`src/rtl/data_mem_port_if.sv`:
```
// Request/response bus between the RV32I core and the data memory port.
// Latency: none, wires only; the port decides when a request is accepted.
// Backpressure: req_ready gates requests; the response pulse cannot be stalled.
interface data_mem_port_if;
    logic        req_valid;
    logic        req_ready;
    logic        req_write;
    logic [2:0]  req_funct3;
    logic [31:0] req_addr;
    logic [31:0] req_wdata;
    logic        rsp_valid;
    logic [31:0] rsp_rdata;
    logic        rsp_error;

    // Core side: issues requests, consumes responses.
    modport master (
        output req_valid, req_write, req_funct3, req_addr, req_wdata,
        input  req_ready, rsp_valid, rsp_rdata, rsp_error
    );

    // Memory port side: accepts requests, produces responses.
    modport slave (
        input  req_valid, req_write, req_funct3, req_addr, req_wdata,
        output req_ready, rsp_valid, rsp_rdata, rsp_error
    );
endinterface

```
`src/rtl/data_mem_port.sv`:
```
// Load/store formatter between the RV32I core and a word-addressed BRAM (optional MISALIGN_TRAP_EN traps misaligned H/W).
// Latency: store rsp 2 cycles after accept, load 3, illegal/misaligned 1; one-cycle rsp_valid pulse.
// Backpressure: req_ready only in IDLE, so one request in flight; response has no backpressure.
module data_mem_port #(
    parameter int MEM_ADDR_BITS = 14
) (
    input  logic                     clock_i,
    input  logic                     reset_i,
    data_mem_port_if.slave           bus,
    output logic [MEM_ADDR_BITS-1:0] mem_addr_o,
    output logic [31:0]              mem_wdata_o,
    output logic [3:0]               mem_wmask_o,
    output logic                     mem_rstrb_o,
    input  logic [31:0]              mem_rdata_i
);

    localparam int AW = MEM_ADDR_BITS + 2;

    localparam logic [2:0] ST_IDLE  = 3'd0;
    localparam logic [2:0] ST_WRITE = 3'd1;
    localparam logic [2:0] ST_READ  = 3'd2;
    localparam logic [2:0] ST_WAIT  = 3'd3;
    localparam logic [2:0] ST_DONE  = 3'd4;

    logic [2:0]    state_q,  state_d;
    logic [AW-1:0] addr_q,   addr_d;
    logic [2:0]    funct3_q, funct3_d;
    logic [31:0]   wdata_q,  wdata_d;
    logic [31:0]   rdata_q,  rdata_d;
    logic          error_q,  error_d;

    logic          req_illegal;
    logic          req_misalign;
    logic [31:0]   load_data;
    logic [7:0]    load_byte;
    logic [15:0]   load_half;

    // Address bits above the BRAM span are dropped so accesses wrap.
    logic unused_addr_hi;
    assign unused_addr_hi = |bus.req_addr[31:AW];

    // Classify the incoming request: unsupported funct3 encodings and, optionally, misalignment.
    always_comb begin
        req_illegal  = 1'b0;
        req_misalign = 1'b0;
        if (bus.req_write) begin
            req_illegal = !(bus.req_funct3 == 3'b000 || bus.req_funct3 == 3'b001 ||
                            bus.req_funct3 == 3'b010);
        end else begin
            req_illegal = (bus.req_funct3 == 3'b011 || bus.req_funct3 == 3'b110 ||
                           bus.req_funct3 == 3'b111);
        end
`ifdef MISALIGN_TRAP_EN
        if (bus.req_funct3[1:0] == 2'b01) begin
            req_misalign = bus.req_addr[0];
        end else if (bus.req_funct3[1:0] == 2'b10) begin
            req_misalign = (bus.req_addr[1:0] != 2'b00);
        end
`endif
    end

    // Pick the addressed lane from the BRAM word and extend it to 32 bits.
    // Halfwords look only at addr[1] and words ignore addr[1:0], which is what
    // forces misaligned accesses onto an aligned lane when they are not trapped.
    always_comb begin
        load_byte = mem_rdata_i[{addr_q[1:0], 3'b000} +: 8];
        load_half = addr_q[1] ? mem_rdata_i[31:16] : mem_rdata_i[15:0];
        case (funct3_q)
            3'b000:  load_data = {{24{load_byte[7]}}, load_byte};
            3'b100:  load_data = {24'd0, load_byte};
            3'b001:  load_data = {{16{load_half[15]}}, load_half};
            3'b101:  load_data = {16'd0, load_half};
            default: load_data = mem_rdata_i;
        endcase
    end

    // Next-state logic for the request sequencer and response registers.
    always_comb begin
        state_d  = state_q;
        addr_d   = addr_q;
        funct3_d = funct3_q;
        wdata_d  = wdata_q;
        rdata_d  = rdata_q;
        error_d  = error_q;
        case (state_q)
            ST_IDLE: begin
                if (bus.req_valid) begin
                    addr_d   = bus.req_addr[AW-1:0];
                    funct3_d = bus.req_funct3;
                    wdata_d  = bus.req_wdata;
                    rdata_d  = 32'd0;
                    error_d  = 1'b0;
                    if (req_illegal || req_misalign) begin
                        error_d = 1'b1;
                        state_d = ST_DONE;
                    end else if (bus.req_write) begin
                        state_d = ST_WRITE;
                    end else begin
                        state_d = ST_READ;
                    end
                end
            end
            ST_WRITE: state_d = ST_DONE;
            ST_READ:  state_d = ST_WAIT;
            ST_WAIT: begin
                rdata_d = load_data;
                state_d = ST_DONE;
            end
            ST_DONE:  state_d = ST_IDLE;
            default:  state_d = ST_IDLE;
        endcase
    end

    // State and response registers; synchronous active-low reset clears everything.
    always_ff @(posedge clock_i) begin
        if (!reset_i) begin
            state_q  <= ST_IDLE;
            addr_q   <= '0;
            funct3_q <= 3'd0;
            wdata_q  <= 32'd0;
            rdata_q  <= 32'd0;
            error_q  <= 1'b0;
        end else begin
            state_q  <= state_d;
            addr_q   <= addr_d;
            funct3_q <= funct3_d;
            wdata_q  <= wdata_d;
            rdata_q  <= rdata_d;
            error_q  <= error_d;
        end
    end

    // Replicate store data across lanes; the byte mask selects what lands.
    always_comb begin
        case (funct3_q[1:0])
            2'b00:   mem_wdata_o = {4{wdata_q[7:0]}};
            2'b01:   mem_wdata_o = {2{wdata_q[15:0]}};
            default: mem_wdata_o = wdata_q;
        endcase
    end

    // Memory strobes; gated by reset so an aborted store never reaches the BRAM.
    always_comb begin
        mem_wmask_o = 4'b0000;
        mem_rstrb_o = 1'b0;
        if (reset_i && state_q == ST_WRITE) begin
            case (funct3_q[1:0])
                2'b00:   mem_wmask_o = 4'b0001 << addr_q[1:0];
                2'b01:   mem_wmask_o = addr_q[1] ? 4'b1100 : 4'b0011;
                default: mem_wmask_o = 4'b1111;
            endcase
        end
        if (reset_i && state_q == ST_READ) begin
            mem_rstrb_o = 1'b1;
        end
    end

    assign mem_addr_o    = addr_q[AW-1:2];
    assign bus.req_ready = (state_q == ST_IDLE);
    assign bus.rsp_valid = (state_q == ST_DONE);
    assign bus.rsp_rdata = rdata_q;
    assign bus.rsp_error = error_q;

endmodule
```
`src/flat_wrapper.sv`:
```
// flat-port wrapper written by rule: the top's interface ports become plain ports
module data_mem_port_flat 
#(
    parameter int MEM_ADDR_BITS = 14
)
  (clock_i, reset_i, mem_addr_o, mem_wdata_o, mem_wmask_o, mem_rstrb_o, mem_rdata_i, bus_req_valid, bus_req_write, bus_req_funct3, bus_req_addr, bus_req_wdata, bus_req_ready, bus_rsp_valid, bus_rsp_rdata, bus_rsp_error);
  data_mem_port_if bus_i ();
  input  logic clock_i;
  input  logic reset_i;
  output logic [MEM_ADDR_BITS-1:0] mem_addr_o;
  output logic [31:0] mem_wdata_o;
  output logic [3:0] mem_wmask_o;
  output logic mem_rstrb_o;
  input  logic [31:0] mem_rdata_i;
  input wire logic [$bits(bus_i.req_valid)-1:0] bus_req_valid;
  input wire logic [$bits(bus_i.req_write)-1:0] bus_req_write;
  input wire logic [$bits(bus_i.req_funct3)-1:0] bus_req_funct3;
  input wire logic [$bits(bus_i.req_addr)-1:0] bus_req_addr;
  input wire logic [$bits(bus_i.req_wdata)-1:0] bus_req_wdata;
  output wire logic [$bits(bus_i.req_ready)-1:0] bus_req_ready;
  output wire logic [$bits(bus_i.rsp_valid)-1:0] bus_rsp_valid;
  output wire logic [$bits(bus_i.rsp_rdata)-1:0] bus_rsp_rdata;
  output wire logic [$bits(bus_i.rsp_error)-1:0] bus_rsp_error;
  assign bus_i.req_valid = bus_req_valid;
  assign bus_i.req_write = bus_req_write;
  assign bus_i.req_funct3 = bus_req_funct3;
  assign bus_i.req_addr = bus_req_addr;
  assign bus_i.req_wdata = bus_req_wdata;
  assign bus_req_ready = bus_i.req_ready;
  assign bus_rsp_valid = bus_i.rsp_valid;
  assign bus_rsp_rdata = bus_i.rsp_rdata;
  assign bus_rsp_error = bus_i.rsp_error;
  data_mem_port #(.MEM_ADDR_BITS(MEM_ADDR_BITS)) u_core (.clock_i(clock_i), .reset_i(reset_i), .bus(bus_i), .mem_addr_o(mem_addr_o), .mem_wdata_o(mem_wdata_o), .mem_wmask_o(mem_wmask_o), .mem_rstrb_o(mem_rstrb_o), .mem_rdata_i(mem_rdata_i));
endmodule
```
`config.mk`:
```
export PLATFORM = asap7
export DESIGN_NAME = data_mem_port_flat
export DESIGN_NICKNAME = d
export VERILOG_FILES = /design/src/rtl/data_mem_port_if.sv /design/src/rtl/data_mem_port.sv /design/src/flat_wrapper.sv
export SDC_FILE = /design/constraint.sdc
export NUM_CORES = 1
export LEC_CHECK = 0
export ABC_CLOCK_PERIOD_IN_PS = 240
export BUFFER_PORTS_ARGS = -buffer_cell BUFx2_ASAP7_75t_R
export CORE_MARGIN = 2.5
export CORE_UTILIZATION = 45
export CORNER = BC
export DETAILED_ROUTE_END_ITERATION = 12
export PLACE_DENSITY = 0.74
export SLEW_MARGIN = 20
export SYNTH_ARGS = -nofsm -noshare
export SYNTH_HDL_FRONTEND = slang
export SYNTH_SLANG_ARGS = --single-unit
```
`constraint.sdc`:
```
# times in ps, capacitances in fF
create_clock -name clock_i -period 240 [get_ports clock_i]
set_input_delay 36 -clock clock_i [delete_from_list [all_inputs] [get_ports clock_i]]
set_output_delay 36 -clock clock_i [all_outputs]
set_load 1 [all_outputs]
```
### Word-level counts from Yosys, hierarchy flattened

Cells that the tools add are included.

* word-level logic and storage cells: 52
* register bits after elaboration: 87
* output and inout bits: 86
* bits of input ports: 103

* reductions and logical operators: 15
* multiplexer cells: 15
* equal/unequal tests: 14
* shift-type cells: 2

Operators by type and width (count)
* 32-bit case mux with 2 select lines: 2
* 32-bit case mux with 4 select lines: 1
* 32-bit 2-to-1 mux: 1
* 32-bit by 6-bit indexed part select with 8-bit output: 1
* 16-bit 2-to-1 mux: 1
* 3-bit == test (second input constant): 5
* 3-bit by 2-bit == test with 1-bit output (second input constant): 4
* 3-bit by 1-bit == test with 1-bit output (second input constant): 3
* 3-bit logical NOT: 3
* 3-bit case mux with 3 select lines: 1
* 4-bit 2-to-1 mux: 2
* 4-bit case mux with 2 select lines: 1
* 3-bit 2-to-1 mux: 2
* 1-bit logical OR: 4
* 2-bit AND reduction: 2
* 1-bit by 2-bit left shift with 4-bit output (first input constant): 1
* 1-bit 2-to-1 mux: 3
* 2-bit by 1-bit == test with 1-bit output (second input constant): 1
* 1-bit logical AND: 2
* 2-bit logical NOT: 1
* 2-bit 2-to-1 mux: 1
* 2-bit inequality test (second input constant): 1
* 2-bit nonzero test: 1
* 2-bit OR reduction: 1
* 1-bit logical NOT: 1

### Logic depth before layout (Yosys ltp)

Gate-level depths: netlist of run 1.

* word-level depth: 8
* mapped depth: 7
* depth with buffers taken out: 5

### Worst setup path after synthesis of run 1

No wires, ideal clock.

* kind: register to output
* from: reg u_core.funct3_q[0]
* to: out mem_wdata_o[14]
* slack: 39.9 ps
* path buffers: 3
* cell stages (with the launch flop): 7
* arrival time: 164.1 ps
* data required time: 204.0 ps
* cell sequence: DFFHQNx1 BUFx6f NAND2x1 BUFx3 BUFx2 NAND2x1 OA21x2

* word-level cells in the longest chain between the ends: 2
* elaborated cells on any way between the ends: 3
* those cells by class: eq/ne: 1; mux: 1; reduce/logical: 1

Ends and longest elaborated chain
* from (decl): RTL line data_mem_port.sv:27 `logic [2:0] funct3_q, funct3_d;`
* from (signal assigned): RTL line data_mem_port.sv:126 `funct3_q <= funct3_d;`
* 2-bit by 1-bit == test with 1-bit output / 2-bit logical NOT (equally long branches): RTL line data_mem_port.sv:135 `case (funct3_q[1:0])`
* 32-bit case mux with 2 select lines (*): RTL line data_mem_port.sv:135
* to (decl): RTL line flat_wrapper.sv:11 `output logic [31:0] mem_wdata_o;`

Mark *: on every way between the ends. The rest lies on a longest branch, timed or not.

### Final worst setup path of run 1

* from: reg u_core.funct3_q[1]
* to: out mem_wmask_o[0]

* word-level cells in the longest chain between the ends: 3
* elaborated cells on any way between the ends: 4
* those cells by class: eq/ne: 1; mux: 2; reduce/logical: 1

Ends and longest elaborated chain
* 2-bit by 1-bit == test with 1-bit output / 2-bit logical NOT (equally long branches): RTL line data_mem_port.sv:147 `case (funct3_q[1:0])`
* 4-bit case mux with 2 select lines (*): RTL line data_mem_port.sv:147
* 4-bit 2-to-1 mux (*): RTL line data_mem_port.sv:146 `if (reset_i && state_q == ST_WRITE) begin`
* to (decl): RTL line flat_wrapper.sv:12 `output logic [3:0] mem_wmask_o;`

Marks and branches as above.

==> flow_metrics.py, run 1 <==
metrics = {
    "final_layout": {
        "stdcell_count": 795,
        "antennaDiodeCount": 0,
        "area_delta_synth_final_pct": 20.9,
        "drive_gt1_frac": 0.570,
        "fin_nets": 805,
        "layout_common_cells": "BUFx2, INVx1, DFFHQNx1",
        "final.fill_count": 807,
        "layout_commonest_cell": "BUFx2",
    },
    "grt": {
        "grt_use_m4": 0.0570,
        "grt_pass1_vias": 5149,
        "grt_pass1_wl_um": 2770,
        "use_m2": 0.150,
        "busiest_layer": "M2",
        "grt_use_m3": 0.125,
        "grt_overflow": 0,
        "grt_usage": 0.0740,
        "grt_start_max_net_pins": 40,
    },
    "worst_setup_path": {
        "cp-end-kind": "output pin",
        "rr_endpoint": "u_core.bus.rsp_rdata[16]",
        "worstPathMaxFanout": 15,
        "crit_path_top_delay_cell": "DFFHQNx1",
        "worstSetupStartpointType": "flop",
        "crit_required_ps": 204,
        "r2r_slack_ps": 33,
        "slowest_delay_ps": 48,
        "crit_type": "reg -> out",
        "crit_arrival_ps": 197,
        "crit_path_cell_trace": "BUFx3 > INVx2 > AO21x2 > AND2x2 > BUFx2",
        "r2r-start": "u_core.funct3_q[0]",
        "reg2reg_depth": 6,
    },
    "clocking": {
        "clk_path_buf_depth": 2,
        "clockRootBuffer": "BUFx4",
        "numCtsBuffers": 9,
        "cts_tree": "done",
        "htree_levels": 3,
        "numClockSinks": 87,
        "clk_pin_slew_ps": 19,
        "clk_latency_ps": 49,
    },
    "synthesis": {
        "yosys_warnings": 1,
        "avgSynthCellArea_um2": 0.118,
        "post-synth-top-area-cell": "DFFHQNx1",
        "yosysTopAreaCellShare": 0.379,
        "synth_seq_area_share": 0.379,
        "netlist_instances": 566,
        "netlist_area_um2": 67.0,
        "synth_area_leaders": "DFFHQNx1, OA211x2, OR2x2",
        "synth_cell_types": 23,
        "synth.ff_latch_count": 87,
        "synth_fp_nets": 669,
    },
    "power_and_ir_drop": {
        "power_uw": 1520,
        "power_density_nw_per_um2": 18800,
        "p_seq_frac": 0.407,
        "leakagePower_uw": 0.0530,
        "switching_share": 0.278,
        "switching_power_uw": 423,
        "p_clk_frac": 0.295,
        "p_comb_frac": 0.298,
        "ir_drop_mv": 5.84,
        "intPower_uw": 1100,
    },
    "outcome": {
        "status": "complete, no violations",
    },
    "drt": {
        "via_count": 5522,
        "drt_iter0_drc": 140,
        "firstDrtPassIters": 4,
        "drc": 0,
        "wl_per_cell_um": 2.33,
        "wl_um": 1850,
        "postRouteAntennaNets": 0,
        "viasPerCell": 6.95,
    },
    "floorplanning": {
        "dieArea_um2": 296,
        "die_w_um": 17.2,
        "ios": 189,
        "core_area_um2": 144,
        "rows": 44,
        "start_util": 0.464,
        "die_height_um": 17.2,
    },
    "timing": {
        "min_period_ps": 233,
        "max_freq_mhz": 4290,
        "hold_violations": 0,
        "grt_setup_unrepaired": "false",
        "setup_slack_ps": 6.67,
        "tns_ps": 0,
        "finalSetupViolCount": 0,
        "worst_pin_slew_ps": 81.0,
        "relSlewSlack": 0.747,
        "timing.final.crit_share": 0.972,
        "finalMaxSlewViolations": 0,
        "skew_ps": 3.24,
    },
    "job": {
        "drv_cap": 0,
    },
    "min_path": {
        "min_path_type": "in -> reg",
        "min_to": "u_core.addr_q[13]",
        "hp-start": "bus_req_addr[13]",
        "hold-path-cell-count": 2,
    },
    "place": {
        "io_buffers": 172,
        "pre_cts_slack_ps": 38.3,
        "hpwl_um": 1470,
        "dp_cells": 776,
        "place.gp.congestion": 0.595,
    },
}
-- area by class of cell --
| class | instances | area (um2) | share of cell area |
|---|---|---|---|
| inverters | 106 | 4.69 | 0.0580 |
| multi-input cells | 309 | 31.6 | 0.391 |
| flip-flops and latches | 87 | 25.4 | 0.314 |
| clock inverters | 2 | 0.146 | 0.00180 |
| well taps | 88 | 2.57 | 0.0317 |
| repair buffers | 189 | 14.2 | 0.176 |
| clock buffers | 14 | 2.26 | 0.0279 |
-- power by group through the flow --
stage	combinational [uW]	sequential [uW]	clock, uW
final	453	618	448
after global routing	475	620	469
after CTS	451	618	451
after detailed placement	448	639	0
after global placement	446	639	0
after floorplan	359	634	0
-- repair_timing --
action                                  CTS  global route
gates resized for setup                   1             8
setup buffers                             1             1
cloned                                    0             1
hold endpoints to repair                  0             0
endpoints found under the setup margin   16            19
hold buffers                              0             0
-- metrics by stage --
| stage | util | hold WS, ps | cell area (um2) |
|---|---|---|---|
| after global placement | 0.541 | 35.2 | 78.0 |
| final | 0.561 | 6.27 | 80.9 |
| after detailed placement | 0.541 | 35.4 | 78.0 |
| after floorplan | - | 34.3 | 67.0 |
| after global routing | 0.561 | 2.89 | 80.9 |
| after CTS | 0.558 | 4.07 | 80.6 |
-- registers in the layout (all words and copies together), names as in the netlist --
register,cells
u_core.bus.rsp_rdata,32
u_core.funct3_q,3
u_core.addr_q,16
u_core.state_q,3
u_core.wdata_q,32
u_core.bus.rsp_error,1
-- cells in the mapped netlist --
| cell | instances |
|---|---|
| BUFx3 | 5 |
| OR4x2 | 2 |
| OAI21x1 | 1 |
| BUFx2 | 51 |
| OR3x1 | 4 |
| OR2x2 | 52 |
| NAND2x1 | 32 |
| NOR2x1 | 1 |
| AO222x2 | 7 |
| OR4x1 | 1 |
| AND3x1 | 19 |
| INVx2 | 3 |
| DFFHQNx1 | 87 |
| AND4x1 | 1 |
| OA21x2 | 36 |
| AO21x1 | 43 |
| OAI22x1 | 16 |
| BUFx4f | 1 |
| AOI211x1 | 1 |
| OA211x2 | 79 |
| AND2x2 | 14 |
| INVx1 | 103 |
| BUFx6f | 7 |
-- cells by family (layout without fill, tap and decap cells) --
kind of cell / after synthesis / after routing / share of synthesized area
flip-flops: 87 / 87 / 0.379
AND/OR/NAND/NOR: 126 / 126 / 0.166
AO/OA/AOI/OAI: 183 / 183 / 0.306
buffers and inverters: 170 / 311 / 0.149
-- worst max-delay path, delay by kind of cell, from the launching register on --
family                 cells  cell delay, ps
AOI/OAI and AO/OA          1              31
DFF                        1              48
buffers and inverters      3              50
and+or+nand+nor            1              18
-- layer usage --
| metal | routed length, um | up-vias |
|---|---|---|
| M7 | 0 | - |
| M6 | 0 | 0 |
| M3 | 777 | 410 |
| M2 | 645 | 2892 |
| M5 | 116 | 0 |
| M1 | - | 2134 |
| M4 | 312 | 86 |
-- worst max-delay path by stage --
stage,start,cells after the start,end
after floorplan,u_core.funct3_q[0],6,mem_wdata_o[14]
after global placement,u_core.state_q[1],5,u_core.wdata_q[29]
after detailed placement,u_core.state_q[1],5,u_core.wdata_q[11]
after CTS,u_core.funct3_q[0],5,mem_wdata_o[30]
after global routing,u_core.funct3_q[1],5,mem_wmask_o[0]
final,u_core.funct3_q[1],5,mem_wmask_o[0]
(Power assumes the default switching activity.)
==> inputs of run 2 (changes only) <==
Settings changed: CORE_UTILIZATION 45 to 40, PLACE_DENSITY 0.74 to default, PLACE_DENSITY_LB_ADDON from default to 0.05.
==> run 2 against run 1 <==
Clock power down 2%. Critical endpoint is now mem_wdata_o[28]. Clock skew down 0.22 ps. Worst hold slack worse by 0.41 ps. Register-to-register slack better by 5 ps. Critical path type unchanged. Largest cell class unchanged.
==> flow_metrics.py, run 2 (synthesized netlist as in run 1, its figures left out) <==
metrics = {
    "worst_setup_path": {
        "crit_arrival_ps": 199,
        "cp_top_family": "compound AO/OA/AOI/OAI gates",
        "crit_required_ps": 204,
        "worstPathMaxFanout": 23,
        "worstSetupStartpointType": "flop",
        "crit_type": "reg -> out",
        "reg2reg_depth": 5,
        "critPathBufInv": 2,
        "cp-end-kind": "output pin",
        "path_depth": 4,
        "crit_path_cell_trace": "BUFx3 > OA211x2 > AO21x1 > BUFx2",
        "crit_path_top_delay_cell": "DFFHQNx1",
        "slowest_delay_ps": 49,
    },
    "drt": {
        "viasPerCell": 6.62,
        "wl_per_cell_um": 2.40,
        "postRouteAntennaNets": 0,
        "via_count": 5290,
        "wl_m2_um": 663,
        "wl_m3_um": 801,
        "drt_iter0_drc": 153,
        "firstDrtPassIters": 6,
        "wl_um": 1920,
        "drc": 0,
        "wl_m4_um": 303,
    },
    "floorplanning": {
        "start_util": 0.411,
        "dieArea_um2": 322,
        "core_area_um2": 163,
        "ios": 189,
        "rows": 47,
        "die_height_um": 17.9,
        "die_w_um": 17.9,
    },
    "final_layout": {
        "area_delta_synth_final_pct": 20.7,
        "fin_nets": 805,
        "layout_commonest_cell": "BUFx2",
        "drive_gt1_frac": 0.563,
        "antennaDiodeCount": 0,
        "layout_common_cells": "BUFx2, INVx1, DFFHQNx1",
    },
    "timing": {
        "skew_ps": 3.02,
        "setup_slack_ps": 4.82,
        "relSlewSlack": 0.777,
        "finalMaxSlewViolations": 0,
        "hold_violations": 0,
        "worst_pin_slew_ps": 71.3,
        "hold_ws_ps": 5.86,
        "grt_setup_unrepaired": "true",
        "tns_ps": 0,
        "min_period_ps": 235,
        "max_freq_mhz": 4250,
        "finalSetupViolCount": 0,
        "timing.final.crit_share": 0.980,
    },
    "grt": {
        "grt_pass1_vias": 5059,
        "grt_start_max_net_pins": 50,
        "grt_usage": 0.0706,
        "grt_overflow": 0,
        "grt_pass1_wl_um": 2800,
    },
    "clocking": {
        "clockRootBuffer": "BUFx4",
        "numCtsBuffers": 9,
        "clk_latency_ps": 49,
        "clk_pin_slew_ps": 20,
        "numClockSinks": 87,
        "htree_levels": 3,
        "cts_tree": "done",
        "clk_path_buf_depth": 2,
        "postCtsHoldBufs": 0,
    },
    "place": {
        "hpwl_um": 1510,
        "io_buffers": 172,
        "pre_cts_slack_ps": 37.9,
        "place.gp.congestion": 0.545,
    },
    "min_path": {
        "hold-path-cell-count": 2,
        "min_path_type": "in -> reg",
    },
    "power_and_ir_drop": {
        "p_seq_frac": 0.411,
        "leakagePower_uw": 0.0526,
        "power_density_nw_per_um2": 18600,
        "switching_power_uw": 415,
        "p_clk_frac": 0.290,
        "p_comb_frac": 0.299,
        "switching_share": 0.276,
        "intPower_uw": 1090,
        "ir_drop_mv": 4.90,
    },
    "job": {
        "drv_cap": 0,
    },
    "outcome": {
        "status": "complete, no violations",
    },
}
[run 2: power groups by stage]
stage               Sequential [uW]  Combinational, uW  Clock [uW]
finish                          618                450         437
global placement                640                452           0
floorplan                       634                359           0
detailed placement              640                452           0
CTS                             619                456         442
global route                    620                476         458
[run 2: through the flow]
step | cells | cell area, um2 | power [uW] | utilization
after detailed placement | 784 | 78.4 | 1090 | 0.481
final | 799 | 80.8 | 1500 | 0.495
after floorplan | 566 | 67.0 | 992 | -
after CTS | 799 | 80.8 | 1520 | 0.495
after global routing | 799 | 80.8 | 1550 | 0.495
after global placement | 784 | 78.4 | 1090 | 0.481
[run 2: final cells by class]
| cell class | instances | area (um2) |
|---|---|---|
| Tap cell | 94 | 2.74 |
| Inverter | 106 | 4.68 |
| Timing Repair Buffer | 189 | 14.1 |
| Clock buffer | 14 | 2.26 |
| Multi-Input combinational cell | 309 | 31.6 |
| Fill cell | 949 | 82.3 |
| Sequential cell | 87 | 25.4 |
[run 2: what timing repair did]
| item | 4_1_cts | 5_1_grt |
|---|---|---|
| setup buffers | 1 | 0 |
| setup endpoints to repair | 8 | 14 |
| gates resized for setup | 1 | 1 |
[run 2: routing by layer]
layer / up-vias / global-route usage / share of wire
M7: - / 0 / 0
M6: 0 / 0 / 0
M2: 2719 / 0.133 / 0.35
M3: 333 / 0.125 / 0.42
M5: 2 / 0.0395 / 0.078
M4: 104 / 0.0537 / 0.16
M1: 2132 / - / -
[run 2: worst paths after layout]
path | from | endpoint | slack [ps]
max reg2reg | u_core.addr_q[1] | u_core.bus.rsp_rdata[17] | 38
min | bus_req_addr[13] | u_core.addr_q[13] | 6
min reg2reg | u_core.bus.rsp_rdata[27] | u_core.bus.rsp_rdata[27] | 35
max | u_core.funct3_q[1] | mem_wdata_o[28] | 5
